### config.mk
export PLATFORM = asap7
export DESIGN_NAME = emergency_request_conditioner
export DESIGN_NICKNAME = d
export VERILOG_FILES = /design/src/rtl/emergency_request_conditioner_pkg.sv /design/src/rtl/emergency_request_conditioner_sync_debounce.sv /design/src/rtl/emergency_request_conditioner.sv
export SDC_FILE = /design/constraint.sdc
export NUM_CORES = 1
export LEC_CHECK = 0
export BUFFER_PORTS_ARGS = -buffer_cell BUFx2_ASAP7_75t_R
export CORE_MARGIN = 2.5
export CORE_UTILIZATION = 35
export CORNER = BC
export CTS_BUF_LIST = BUFx2_ASAP7_75t_R BUFx4_ASAP7_75t_R BUFx8_ASAP7_75t_R
export DETAILED_ROUTE_END_ITERATION = 7
export GPL_ROUTABILITY_DRIVEN = 0
export GPL_TIMING_DRIVEN = 0
export SLEW_MARGIN = 20
export SYNTH_ARGS = -nofsm -noshare
export SYNTH_HDL_FRONTEND = slang
export SYNTH_SLANG_ARGS = --single-unit
### constraint.sdc
# times in ps, capacitances in fF
create_clock -name clk -period 340 [get_ports clk]
set_clock_uncertainty 5 [all_clocks]
set_input_delay 51 -clock clk [delete_from_list [all_inputs] [get_ports clk]]
set_output_delay 51 -clock clk [all_outputs]
set_load 0.5 [all_outputs]
### src/rtl/emergency_request_conditioner_pkg.sv
// Shared definitions for the emergency request conditioner: FSM encoding and
// default timing constants aligned with the traffic controller's emergency window.
package emergency_request_conditioner_pkg;

  typedef enum logic [1:0] {
    IDLE     = 2'd0,
    ACTIVE_L = 2'd1,
    ACTIVE_R = 2'd2,
    COOLDOWN = 2'd3
  } state_t;

  // Length of the downstream controller's emergency window, in cycles.
  localparam int EMERGENCY_WINDOW    = 11;

  localparam int DEF_DEBOUNCE        = 4;
  localparam int DEF_HOLD_CYCLES     = EMERGENCY_WINDOW;
  localparam int DEF_MAX_CYCLES      = 120;
  localparam int DEF_COOLDOWN_CYCLES = 8;

endpackage

### src/rtl/emergency_request_conditioner_sync_debounce.sv
// Two-flop synchroniser followed by a consecutive-sample debouncer for one
// raw asynchronous sensor.
module emergency_request_conditioner_sync_debounce
  import emergency_request_conditioner_pkg::*;
#(
  parameter int DEBOUNCE = DEF_DEBOUNCE
) (
  input  logic clk,
  input  logic reset_n,
  input  logic sensor,
  output logic level
);

  localparam int CW = $clog2(DEBOUNCE + 1);
  localparam logic [CW-1:0] DEB_LAST = CW'(DEBOUNCE - 1);

  logic          meta;
  logic          sync;
  logic [CW-1:0] cnt;

  // NOTE: registers use <= so each flop samples pre-edge values; with = the
  // two synchroniser stages would collapse into one.
  always_ff @(posedge clk or negedge reset_n) begin
    if (!reset_n) begin
      meta  <= 1'b0;
      sync  <= 1'b0;
      cnt   <= '0;
      level <= 1'b0;
    end else begin
      meta <= sensor;
      sync <= meta;
      if (sync == level) begin
        cnt <= '0;
      end else if (cnt == DEB_LAST) begin
        // DEBOUNCE-th consecutive differing sample: accept the new level.
        level <= ~level;
        cnt   <= '0;
      end else begin
        cnt <= cnt + 1'b1;
      end
    end
  end

endmodule

### src/rtl/emergency_request_conditioner.sv
// Conditions two raw emergency sensors into mutually exclusive, time-bounded
// Emergency_Left/Emergency_Right requests with fault lockout and cooldown.
module emergency_request_conditioner
  import emergency_request_conditioner_pkg::*;
#(
  parameter int DEBOUNCE        = DEF_DEBOUNCE,
  parameter int HOLD_CYCLES     = DEF_HOLD_CYCLES,
  parameter int MAX_CYCLES      = DEF_MAX_CYCLES,
  parameter int COOLDOWN_CYCLES = DEF_COOLDOWN_CYCLES
) (
  input  logic clk,
  input  logic reset_n,
  input  logic sensor_left,
  input  logic sensor_right,
  output logic Emergency_Left,
  output logic Emergency_Right,
  output logic busy,
  output logic fault_left,
  output logic fault_right
);

  localparam int HOLD_W = $clog2(MAX_CYCLES);
  localparam int CD_W   = $clog2(COOLDOWN_CYCLES + 1);
  localparam logic [HOLD_W-1:0] HOLD_LAST = HOLD_W'(HOLD_CYCLES - 1);
  localparam logic [HOLD_W-1:0] MAX_LAST  = HOLD_W'(MAX_CYCLES - 1);
  localparam logic [CD_W-1:0]   CD_LAST   = CD_W'(COOLDOWN_CYCLES - 1);

  state_t            state;
  state_t            next_state;
  logic              deb_l;
  logic              deb_r;
  logic              pend_l;
  logic              pend_r;
  logic              mask_l;
  logic              mask_r;
  logic              req_l;
  logic              req_r;
  logic              forced_exit;
  logic              force_l;
  logic              force_r;
  logic              enter_l;
  logic              enter_r;
  logic [HOLD_W-1:0] hold_cnt;
  logic [CD_W-1:0]   cd_cnt;

  emergency_request_conditioner_sync_debounce #(
    .DEBOUNCE (DEBOUNCE)
  ) u_deb_left (
    .clk     (clk),
    .reset_n (reset_n),
    .sensor  (sensor_left),
    .level   (deb_l)
  );

  emergency_request_conditioner_sync_debounce #(
    .DEBOUNCE (DEBOUNCE)
  ) u_deb_right (
    .clk     (clk),
    .reset_n (reset_n),
    .sensor  (sensor_right),
    .level   (deb_r)
  );

  assign req_l = (deb_l | pend_l) & ~mask_l;
  assign req_r = (deb_r | pend_r) & ~mask_r;

  // NOTE: every always_comb output gets a default first so no path leaves it
  // unassigned, which would otherwise infer a latch.
  always_comb begin
    next_state  = state;
    forced_exit = 1'b0;
    case (state)
      IDLE: begin
        if (req_l)      next_state = ACTIVE_L;
        else if (req_r) next_state = ACTIVE_R;
      end
      ACTIVE_L: begin
        if (hold_cnt == MAX_LAST) begin
          next_state  = COOLDOWN;
          forced_exit = 1'b1;
        end else if (hold_cnt >= HOLD_LAST && !deb_l) begin
          next_state = COOLDOWN;
        end
      end
      ACTIVE_R: begin
        if (hold_cnt == MAX_LAST) begin
          next_state  = COOLDOWN;
          forced_exit = 1'b1;
        end else if (hold_cnt >= HOLD_LAST && !deb_r) begin
          next_state = COOLDOWN;
        end
      end
      COOLDOWN: begin
        if (cd_cnt == CD_LAST) next_state = IDLE;
      end
      default: next_state = IDLE;
    endcase
  end

  assign force_l = forced_exit && (state == ACTIVE_L);
  assign force_r = forced_exit && (state == ACTIVE_R);
  assign enter_l = (state == IDLE) && (next_state == ACTIVE_L);
  assign enter_r = (state == IDLE) && (next_state == ACTIVE_R);

  always_ff @(posedge clk or negedge reset_n) begin
    if (!reset_n) state <= IDLE;
    else          state <= next_state;
  end

  always_ff @(posedge clk or negedge reset_n) begin
    if (!reset_n) begin
      hold_cnt        <= '0;
      cd_cnt          <= '0;
      pend_l          <= 1'b0;
      pend_r          <= 1'b0;
      mask_l          <= 1'b0;
      mask_r          <= 1'b0;
      fault_left      <= 1'b0;
      fault_right     <= 1'b0;
      Emergency_Left  <= 1'b0;
      Emergency_Right <= 1'b0;
      busy            <= 1'b0;
    end else begin
      // ACTIVE is only entered from IDLE, where the counter sits at zero.
      if (state == ACTIVE_L || state == ACTIVE_R) begin
        if (hold_cnt != MAX_LAST) hold_cnt <= hold_cnt + 1'b1;
      end else begin
        hold_cnt <= '0;
      end

      if (state == COOLDOWN) begin
        if (cd_cnt != CD_LAST) cd_cnt <= cd_cnt + 1'b1;
      end else begin
        cd_cnt <= '0;
      end

      // A request blocked by the other channel (or a lost tie) is remembered
      // until served or until its sensor releases.
      if (enter_l || !deb_l) begin
        pend_l <= 1'b0;
      end else if (state == ACTIVE_R || state == COOLDOWN) begin
        pend_l <= 1'b1;
      end

      if (enter_r || !deb_r) begin
        pend_r <= 1'b0;
      end else if (state == ACTIVE_L || state == COOLDOWN ||
                   (state == IDLE && req_l && req_r)) begin
        pend_r <= 1'b1;
      end

      // A timed-out channel stays masked until its sensor is seen released.
      if (force_l)     mask_l <= 1'b1;
      else if (!deb_l) mask_l <= 1'b0;
      if (force_r)     mask_r <= 1'b1;
      else if (!deb_r) mask_r <= 1'b0;

      if (force_l) fault_left  <= 1'b1;
      if (force_r) fault_right <= 1'b1;

      Emergency_Left  <= (next_state == ACTIVE_L);
      Emergency_Right <= (next_state == ACTIVE_R);
      busy            <= (next_state != IDLE);
    end
  end

endmodule

==> impl_metrics.csv, run 1 <==
group,metric,value,unit
route,vias,1313,
logic_synthesis,synth_area_leaders,"DFFASRHQNx1 57%, NAND2x1 5.1%, INVx1 4.3%",
placement,dp.final_hpwl,232,µm
timing,hold_violations,0,
cts,clock-sinks,34,
worst_setup_path,crit_type,"reg2reg",
cells_and_area,final_nets,192,
cells_and_area,layout.area.seq,12.9,µm²
timing,period_share,65.6,%
power,swShare,35.9,%
worst_setup_path,startpoint_type,"register",
global_routing,grt_pass1_vias,1266,
cts,post-cts-setup-buffer-count,0,
cells_and_area,areaGrowthSynthToFinish,19.2,%
timing,fmax,4480,MHz
placement,port_buffers,8,
route,drt_wl_total,327,µm
worst_setup_path,r2r_end,"Emergency_Left",
logic_synthesis,synth_top_cell_by_area,"DFFASRHQNx1",
cts,cts_buffers,5,
timing,setup_tns,0,ps
status,status,"completed",
worst_setup_path,cp.arrival,244,ps
worst_setup_path,path_max_fanout,5,
power,pwr_density_cell,17900,nW/µm²
power,peakVddDrop,0.00272,V
cells_and_area,multiInputGateArea,8.08,µm²
min_path,hold_path.class,"in2reg",
logic_synthesis,synth.distinct_cells,25,
worst_setup_path,r2r_start,"hold_cnt[2]",
cts,htreeDepth,2,
logic_synthesis,syn-instance-count,140,
route,avgRoutedWirePerCell,1.33,µm
logic_synthesis,syn_area_per_cell,0.161,µm²
floorplan,io_pins,9,
power,p_total,480,µW
cts,clockBufferDepth,2,
power,p_comb_share,42.1,%
worst_setup_path,worstPathRequired,361,ps
logic_synthesis,netlist.area_leader.share,57.3,%
timing,finalSetupViolCount,0,
worst_setup_path,rrSetupSlack,117,ps
logic_synthesis,ys_warn_count,1,
cells_and_area,drive_gt1_share,28.0,%
power,internal_power,308,µW
cts,postCtsHoldBufs,0,
power,p_clk_share,18.2,%
power,p_leak,11.7,nW
logic_synthesis,seq_area_frac_synth,57.3,%
floorplan,chipWidth,13.0,µm
timing,tightestPinTransition,116,ps
cells_and_area,filler_cell_count,301,
floorplan,die-area,169,µm²
route,postRouteAntennaNets,0,
timing,rsz0062_at_grt,"false",
route,drt_iter0_drc,24,
route,drtPass1Iterations,2,
floorplan,core_area,60.0,µm²
cts,clk_latency,37,ps
floorplan,fp.dieH,13.0,µm
global_routing,grt_use_total,2.63,%
floorplan,start_util,37.5,%
cts,clkTransAtPathRegs,23,ps
timing,slew_headroom,63.7,%
global_routing,grt-ovfl-total,0,
cells_and_area,diodes,0,
global_routing,grt_max_degree,35,
cts,cts_root_buf,"BUFx2",
cts,cts_resized,0,
timing,slew_violations,0,
logic_synthesis,syn_area,22.5,µm²
worst_setup_path,crit_chain,"OR3x2, OR5x1, OA211x2, OA22x2, INVx4, AND2x4",
worst_setup_path,cp-end-kind,"register",
logic_synthesis,synth_seq_cells,34,
power,p_sw,172,µW
worst_setup_path,crit_end,"Emergency_Left",
route,drc,0,
floorplan,rows,28,
cts,cts_tree,"built",
power,p_seq_share,39.7,%
global_routing,grt_pass1_wl,571,µm
worst_setup_path,startpoint,"hold_cnt[2]",
run,drv_cap,0,
timing,min_period,223,ps
worst_setup_path,critPathMaxStageDelay,54,ps
worst_setup_path,slowest_stage,"DFFASRHQNx1",
route,avgViaCountPerCell,5.36,
worst_setup_path,rr_worst_depth,6,
==> stage by stage <==
step | utilization (%) | instance area, µm² | hold slack, ps | instances | worst slack [ps]
after global placement | 43.6 | 26.2 | 26.3 | 237 | 121
after floorplan | - | 23.9 | 25.8 | 173 | 130
after detailed placement | 43.6 | 26.2 | 26.5 | 237 | 121
after CTS | 44.7 | 26.8 | 3.58 | 245 | 117
final | 44.7 | 26.8 | 5.36 | 245 | 117
after global routing | 44.7 | 26.8 | 2.06 | 245 | 112
==> registers in the layout, summed over array words and instances (netlist names), 2 cells and up <==
register,flops
state,2
u_deb_right.cnt,3
u_deb_left.cnt,3
hold_cnt,7
cd_cnt,4
==> placed cells by master, fill, tap and decap left out, drive strengths merged <==
cell / instances
NOR2: 7
DFFASRHQN: 34
AOI21: 3
OR5: 2
OA22: 1
INV: 24
AND3: 6
AND2: 7
OR2: 3
XOR2: 6
OA21: 3
BUF: 19
TIEHI: 34
OAI21: 3
OR4: 1
OR3: 7
AO21: 6
NAND2: 13
AND4: 2
OA211: 8
==> worst min path at each step <==
stage,to,cells past startpoint,from
final,u_deb_left.meta,1,sensor_left
after global routing,u_deb_left.meta,1,sensor_left
after CTS,u_deb_left.meta,1,sensor_left
after detailed placement,u_deb_right.sync,1,u_deb_right.meta
after global placement,u_deb_right.sync,1,u_deb_right.meta
after floorplan,u_deb_left.sync,1,u_deb_left.meta
==> cell usage after synthesis <==
cell and number:
NOR2x1 7, OR4x1 1, BUFx2 2, OAI21x1 3, OA211x2 8, BUFx6f 2, AOI21x1 3, AND2x2 6
INVx4 1, DFFASRHQNx1 34, OA21x2 3, OR3x1 3, OR5x1 2, AO21x1 6, OR3x4 3, TIEHIx1 1
AND3x1 6, NAND2x1 13, OA22x2 1, AND2x4 1, INVx1 22, XOR2x2 6, AND4x1 2, OR3x2 1
OR2x2 3
==> layer usage <==
metal / up-vias / GRT usage, % / routed length [µm]
M7: - / 0 / 0
M6: 0 / 0 / 0
M5: 0 / 0.874 / 8
M4: 14 / 1.50 / 24
M3: 46 / 5.10 / 167
M2: 742 / 5.37 / 128
M1: 511 / - / -
==> power by group through the flow <==
stage                     Combinational, mW  Sequential [mW]  Clock (mW)
after floorplan                       0.180            0.191           0
after global placement                0.200            0.193           0
after detailed placement              0.203            0.194           0
after CTS                             0.204            0.191      0.0894
after global routing                  0.214            0.193      0.0942
final                                 0.202            0.190      0.0872
==> critical path: cells and delay by family, from the launching register on <==
family / cells / cell delay (ps)
buffers and inverters: 1 / 8
DFF: 1 / 54
AOI/OAI and AO/OA: 2 / 53
and+or+nand+nor: 3 / 90
==> cell type report <==
cell class                      instances  area share (%)
Sequential cell                        34            48.0
Multi-Input combinational cell         78            30.1
Tie cell                               34            5.54
Inverter                               23            3.91
Buffer                                  4            1.63
Timing Repair Buffer                    8            2.17
Clock inverter                          1           0.217
Clock buffer                            7            2.28
Tap cell                               56            6.09
==> cell families (layout without fill, tap and decap cells) <==
| logic type | after synthesis | in the layout | share of synthesized area (%) |
|---|---|---|---|
| AND/OR/NAND/NOR | 48 | 48 | 20.0 |
| other | 1 | 34 | 0.194 |
| AO/OA/AOI/OAI | 24 | 24 | 11.6 |
| XOR/XNOR | 6 | 6 | 4.28 |
| buffers and inverters | 27 | 43 | 6.61 |
| flip-flops | 34 | 34 | 57.3 |
No activity file was read; power rests on OpenSTA's default activity.
==> run 2, diff against run 1 <==
Clock period 340 ps to 191 ps, I/O delays scaled along.
==> run 2 against run 1 <==
  * The run now ends with negative setup slack unresolved
  * Global-route usage is the same
  * Register-to-register slack lost 130 ps
  * Sequential share of layout area is 1.4 points lower
  * First-iteration DRC count rose by 110%
  * Critical path type unchanged
  * Die area did not move
  * Clock power is 78% higher
  * Core utilization is 1.4 points higher
  * Largest cell class unchanged
  * Cell area is 3.0% higher
  * Hold slack worse by 3.2 ps
  * Combinational power is 91% higher
  * Highest routed layer unchanged
  * Fmax up 8.9%
==> impl_metrics.csv, run 2 (synthesized netlist as in run 1, its figures left out) <==
group,metric,value,unit
status,status,"complete, but fails checks",
status,violations,"negative setup slack",
timing,slew_violations,0,
timing,fmax,4880,MHz
floorplan,start_util,37.5,%
cells_and_area,filler_cell_count,306,
cells_and_area,design_area,27.6,µm²
worst_setup_path,cp-end-kind,"register",
cells_and_area,final_nets,202,
placement,dp.final_hpwl,229,µm
route,m3_length,174,µm
worst_setup_path,cp_top_family,"simple AND/OR/NAND/NOR gates",
worst_setup_path,worstPathRequired,211,ps
worst_setup_path,crit_chain,"OR3x2, OR5x1, OA211x2, OA22x2, INVx4, AND2x4",
cells_and_area,top_register,"hold_cnt",
worst_setup_path,critPathBufInv,1,
cts,cts_tree,"built",
timing,rsz0062_at_grt,"true",
min_path,hold_path.class,"in2async",
worst_setup_path,cp.arrival,225,ps
route,drt_iter0_drc,51,
timing,min_period,205,ps
floorplan,die-area,169,µm²
power,peakVddDrop,0.00463,V
floorplan,chipWidth,13.0,µm
global_routing,grt_max_degree,35,
timing,tightestPinTransition,115,ps
worst_setup_path,critPathMaxStageDelay,47,ps
cells_and_area,top_regs,"hold_cnt: 7 flops, cd_cnt: 4 flops",
floorplan,io_pins,9,
global_routing,grt_use_total,2.63,%
cts,cts_buffers,5,
route,avgViaCountPerCell,5.36,
worst_setup_path,crit_type,"reg2reg",
route,m2_length,127,µm
placement,place_area,26.2,µm²
floorplan,fp.dieH,13.0,µm
worst_setup_path,startpoint_type,"register",
placement,dpl_worst_slack,-22.3,ps
cts,clockBufferDepth,2,
timing,period_share,107,%
route,vias,1366,
global_routing,grt_pass1_vias,1300,
cells_and_area,most-common-layout-cells,"34 x DFFASRHQNx1, 34 x TIEHIx1, 22 x INVx1",
cells_and_area,diodes,0,
worst_setup_path,slowest_stage,"DFFASRHQNx1",
floorplan,rows,28,
route,route.m4.wl,26,µm
cells_and_area,areaGrowthSynthToFinish,22.9,%
timing,hold_ws,2.20,ps
power,p_leak,12.7,nW
cts,clk_latency,37,ps
cts,cts_root_buf,"BUFx2",
timing,slew_headroom,64.2,%
route,postRouteAntennaNets,0,
route,drc,0,
global_routing,grt-ovfl-total,0,
placement,port_buffers,8,
cts,clkTransAtPathRegs,23,ps
timing,hold_violations,0,
route,drtPass1Iterations,2,
route,avgRoutedWirePerCell,1.32,µm
cells_and_area,drive_gt1_share,31.7,%
run,drv_cap,0,
worst_setup_path,path_max_fanout,5,
cts,htreeDepth,2,
cells_and_area,largest_reg_flops,7,
timing,fin_ws,-13.9,ps
timing,finalSetupViolCount,6,
global_routing,grt_pass1_wl,581,µm
floorplan,core_area,60.0,µm²
route,drt_wl_total,336,µm
power,pwr_density_cell,31500,nW/µm²
power,p_total,871,µW
cts,clock-sinks,34,
[run 2: cell count changes in the layout (fill, tap and decap cells not counted), sizes merged]
cell / delta
BUF: +10
[run 2: path summary, 6_finish.rpt]
path / start / endpoint / slack, ps / cells past startpoint
worst min-delay path: reset_n / cd_cnt[0] / 2 / 1
worst max-delay path: hold_cnt[1] / Emergency_Left / -14 / 6
worst min register to register: u_deb_left.meta / u_deb_left.sync / 27 / 1
min in group clk: sensor_left / u_deb_left.meta / 6 / 3
max in group asynchronous: reset_n / fault_right / 154 / 1
worst max register to register: hold_cnt[1] / Emergency_Left / -14 / 6
[run 2: per-stage QoR]
stage                     std cells  TNS (ps)  utilization (%)
after global placement          237     -68.8             43.6
after global routing            255     -36.5             46.1
after detailed placement        237     -69.9             43.6
final                           255     -24.6             46.1
after CTS                       253     -28.3             45.8
after floorplan                 173     -22.5                -
[run 2: final cells by class]
cell class | count | area, µm² | area share (%)
Buffer | 4 | 0.437 | 1.58
Tie cell | 34 | 1.49 | 5.38
Clock inverter | 1 | 0.0583 | 0.211
Clock buffer | 7 | 0.612 | 2.22
Multi-Input combinational cell | 78 | 8.08 | 29.2
Timing Repair Buffer | 18 | 1.40 | 5.06
Inverter | 23 | 1.05 | 3.80
Sequential cell | 34 | 12.9 | 46.6
Tap cell | 56 | 1.63 | 5.91
[run 2: routing by layer]
metal / GRT usage [%] / up-vias / share of wire [%]
M1: - / 531 / -
M3: 5.19 / 49 / 52
M4: 1.53 / 12 / 7.7
M7: 0 / - / 0
M2: 5.34 / 774 / 38
M6: 0 / 0 / 0
M5: 0.753 / 0 / 2.1
[run 2: worst reg2reg max path, delay by kind of cell, from the launching register on]
kind / cells / stage delay [ps]
AO/OA/AOI/OAI: 2 / 53
buffers and inverters: 1 / 8
flip-flops: 1 / 47
AND/OR/NAND/NOR: 3 / 81
[run 2: repair_timing]
item	in CTS	in global routing
endpoints found under the setup margin	7	8
hold buffers	4	0
endpoints found under the hold margin	2	0
setup buffers	4	2
resized for setup	0	0
[run 2: power by group]
part,leakage (nW),internal [mW],switching (mW)
clock,0.446,0.0670,0.0882
combinational,8.53,0.200,0.185
sequential,3.68,0.294,0.0372
total,12.7,0.561,0.310
==> run 3, diff against run 2 <==
Clock period 191 ps to 262 ps, I/O delays scaled along.
==> run 3 against run 2 <==
  * The run now ends clean
  * Cell area fell by 2.4%
  * Total power shrank 28%
  * Core utilization is 1.1 points lower
  * Register-to-register slack better by 53 ps
  * Critical path depth did not move
  * Via count shrank 3.3%
  * Hold slack better by 3.4 ps
  * Clock-buffer cell count unchanged
  * Fmax fell by 8.2%
  * Routed wire length shrank 2.7%
  * First-iteration DRC count fell by 53%
  * Non-clock buffer count down 8
  * Largest cell class unchanged
  * Highest routed layer unchanged
==> impl_metrics.csv, run 3 (synthesized netlist as in run 1, its figures left out) <==
group,metric,value,unit
timing,min_period,223,ps
floorplan,rows,28,
cells_and_area,top_regs,"hold_cnt: 7 flops, cd_cnt: 4 flops",
route,drc,0,
worst_setup_path,cp_top_family,"simple AND/OR/NAND/NOR gates",
cells_and_area,most-common-layout-cells,"34 x DFFASRHQNx1, 34 x TIEHIx1, 22 x INVx1",
timing,slew_headroom,63.7,%
cells_and_area,design_area,27.0,µm²
timing,hold_violations,0,
cts,cts_resized,0,
cells_and_area,areaGrowthSynthToFinish,19.9,%
floorplan,start_util,37.5,%
worst_setup_path,crit_chain,"OR3x2, OR5x1, OA211x2, OA22x2, INVx4, AND2x4",
worst_setup_path,rrSetupSlack,39,ps
worst_setup_path,slowest_stage,"DFFASRHQNx1",
cells_and_area,final_nets,194,
timing,rsz0062_at_grt,"false",
route,avgRoutedWirePerCell,1.32,µm
worst_setup_path,crit_type,"reg2reg",
route,avgViaCountPerCell,5.35,
global_routing,grt_max_degree,35,
cells_and_area,drive_gt1_share,28.8,%
worst_setup_path,critPathBufInv,1,
timing,fmax,4480,MHz
floorplan,fp.dieH,13.0,µm
power,p_comb_share,42.2,%
power,p_seq_share,39.6,%
cells_and_area,top_register,"hold_cnt",
timing,tightestPinTransition,116,ps
global_routing,grt_use_total,2.64,%
cells_and_area,layout.area.seq,12.9,µm²
cts,cts_root_buf,"BUFx2",
cells_and_area,diodes,0,
power,p_clk_share,18.2,%
worst_setup_path,critPathMaxStageDelay,54,ps
power,p_sw,223,µW
cts,cts_tree,"built",
timing,period_share,85.2,%
cts,postCtsHoldBufs,2,
power,swShare,35.8,%
placement,port_buffers,8,
min_path,hold_path.class,"in2reg",
power,p_leak,11.8,nW
power,peakVddDrop,0.00353,V
cts,clkTransAtPathRegs,23,ps
global_routing,grt_pass1_vias,1279,
cts,clockBufferDepth,2,
floorplan,die-area,169,µm²
floorplan,chipWidth,13.0,µm
placement,dp.final_hpwl,232,µm
cts,htreeDepth,2,
route,drt_wl_total,327,µm
route,m2_length,128,µm
cells_and_area,multiInputGateArea,8.08,µm²
route,drtPass1Iterations,2,
floorplan,io_pins,9,
global_routing,grt_pass1_wl,574,µm
timing,slew_violations,0,
worst_setup_path,path_max_fanout,5,
run,drv_cap,0,
power,internal_power,400,µW
worst_setup_path,cp-end-kind,"register",
worst_setup_path,worstPathRequired,283,ps
route,postRouteAntennaNets,0,
placement,place_area,26.2,µm²
floorplan,core_area,60.0,µm²
cts,clock-sinks,34,
route,m3_length,166,µm
route,drt_iter0_drc,24,
timing,setup_tns,0,ps
route,vias,1321,
global_routing,grt-ovfl-total,0,
power,pwr_density_cell,23100,nW/µm²
route,route.m4.wl,24,µm
cells_and_area,largest_reg_flops,7,
cts,cts_buffers,5,
status,status,"completed",
cts,clk_latency,37,ps
worst_setup_path,startpoint_type,"register",
cts,post-cts-setup-buffer-count,0,
timing,finalSetupViolCount,0,
worst_setup_path,cp.arrival,244,ps
cells_and_area,filler_cell_count,304,
==> run 3: routing by layer <==
metal	GRT usage (%)	vias to the layer above	share of wire, %
M3	5.10	46	51
M4	1.50	14	7.3
M2	5.41	746	39
M7	0	-	0
M5	0.874	0	2.4
M6	0	0	0
M1	-	515	-
==> run 3: final cells by class <==
| cell class | count | area share, % |
|---|---|---|
| timing repair buffer | 10 | 2.70 |
| clock inverter | 1 | 0.216 |
| tap | 56 | 6.05 |
| buffer | 4 | 1.62 |
| multi-input combinational | 78 | 29.9 |
| clock buffer | 7 | 2.27 |
| inverter | 23 | 3.89 |
| tie | 34 | 5.51 |
| sequential | 34 | 47.8 |
==> run 3: metrics by stage <==
step           total power, mW  std cells  hold slack [ps]  util (%)  setup slack (ps)
2_1_floorplan            0.482        173             17.4         -              51.8
3_3_place_gp             0.510        237             26.3      43.6              43.4
3_5_place_dp             0.516        237             26.5      43.6              42.6
4_1_cts                  0.629        247             3.92      44.9              38.7
5_1_grt                  0.650        247             2.82      44.9              34.0
6_report                 0.623        247             5.59      44.9              38.9
==> run 3: worst paths after layout <==
path                                  startpoint          endpoint  cells after the start
worst min register to register  u_deb_right.meta  u_deb_right.sync                      1
worst max register to register       hold_cnt[2]    Emergency_Left                      6
worst min-delay path                 sensor_left   u_deb_left.meta                      2
worst max-delay path                 hold_cnt[2]    Emergency_Left                      6
min in group asynchronous                reset_n         cd_cnt[1]                      1
max in group asynchronous                reset_n  u_deb_right.sync                      1
==> run 3: power groups by stage <==
stage / combinational (mW) / clock, mW / sequential [mW]
finish: 0.263 / 0.113 / 0.247
CTS: 0.266 / 0.116 / 0.247
detailed placement: 0.263 / 0 / 0.252
global route: 0.278 / 0.122 / 0.250
global placement: 0.260 / 0 / 0.251
floorplan: 0.233 / 0 / 0.248
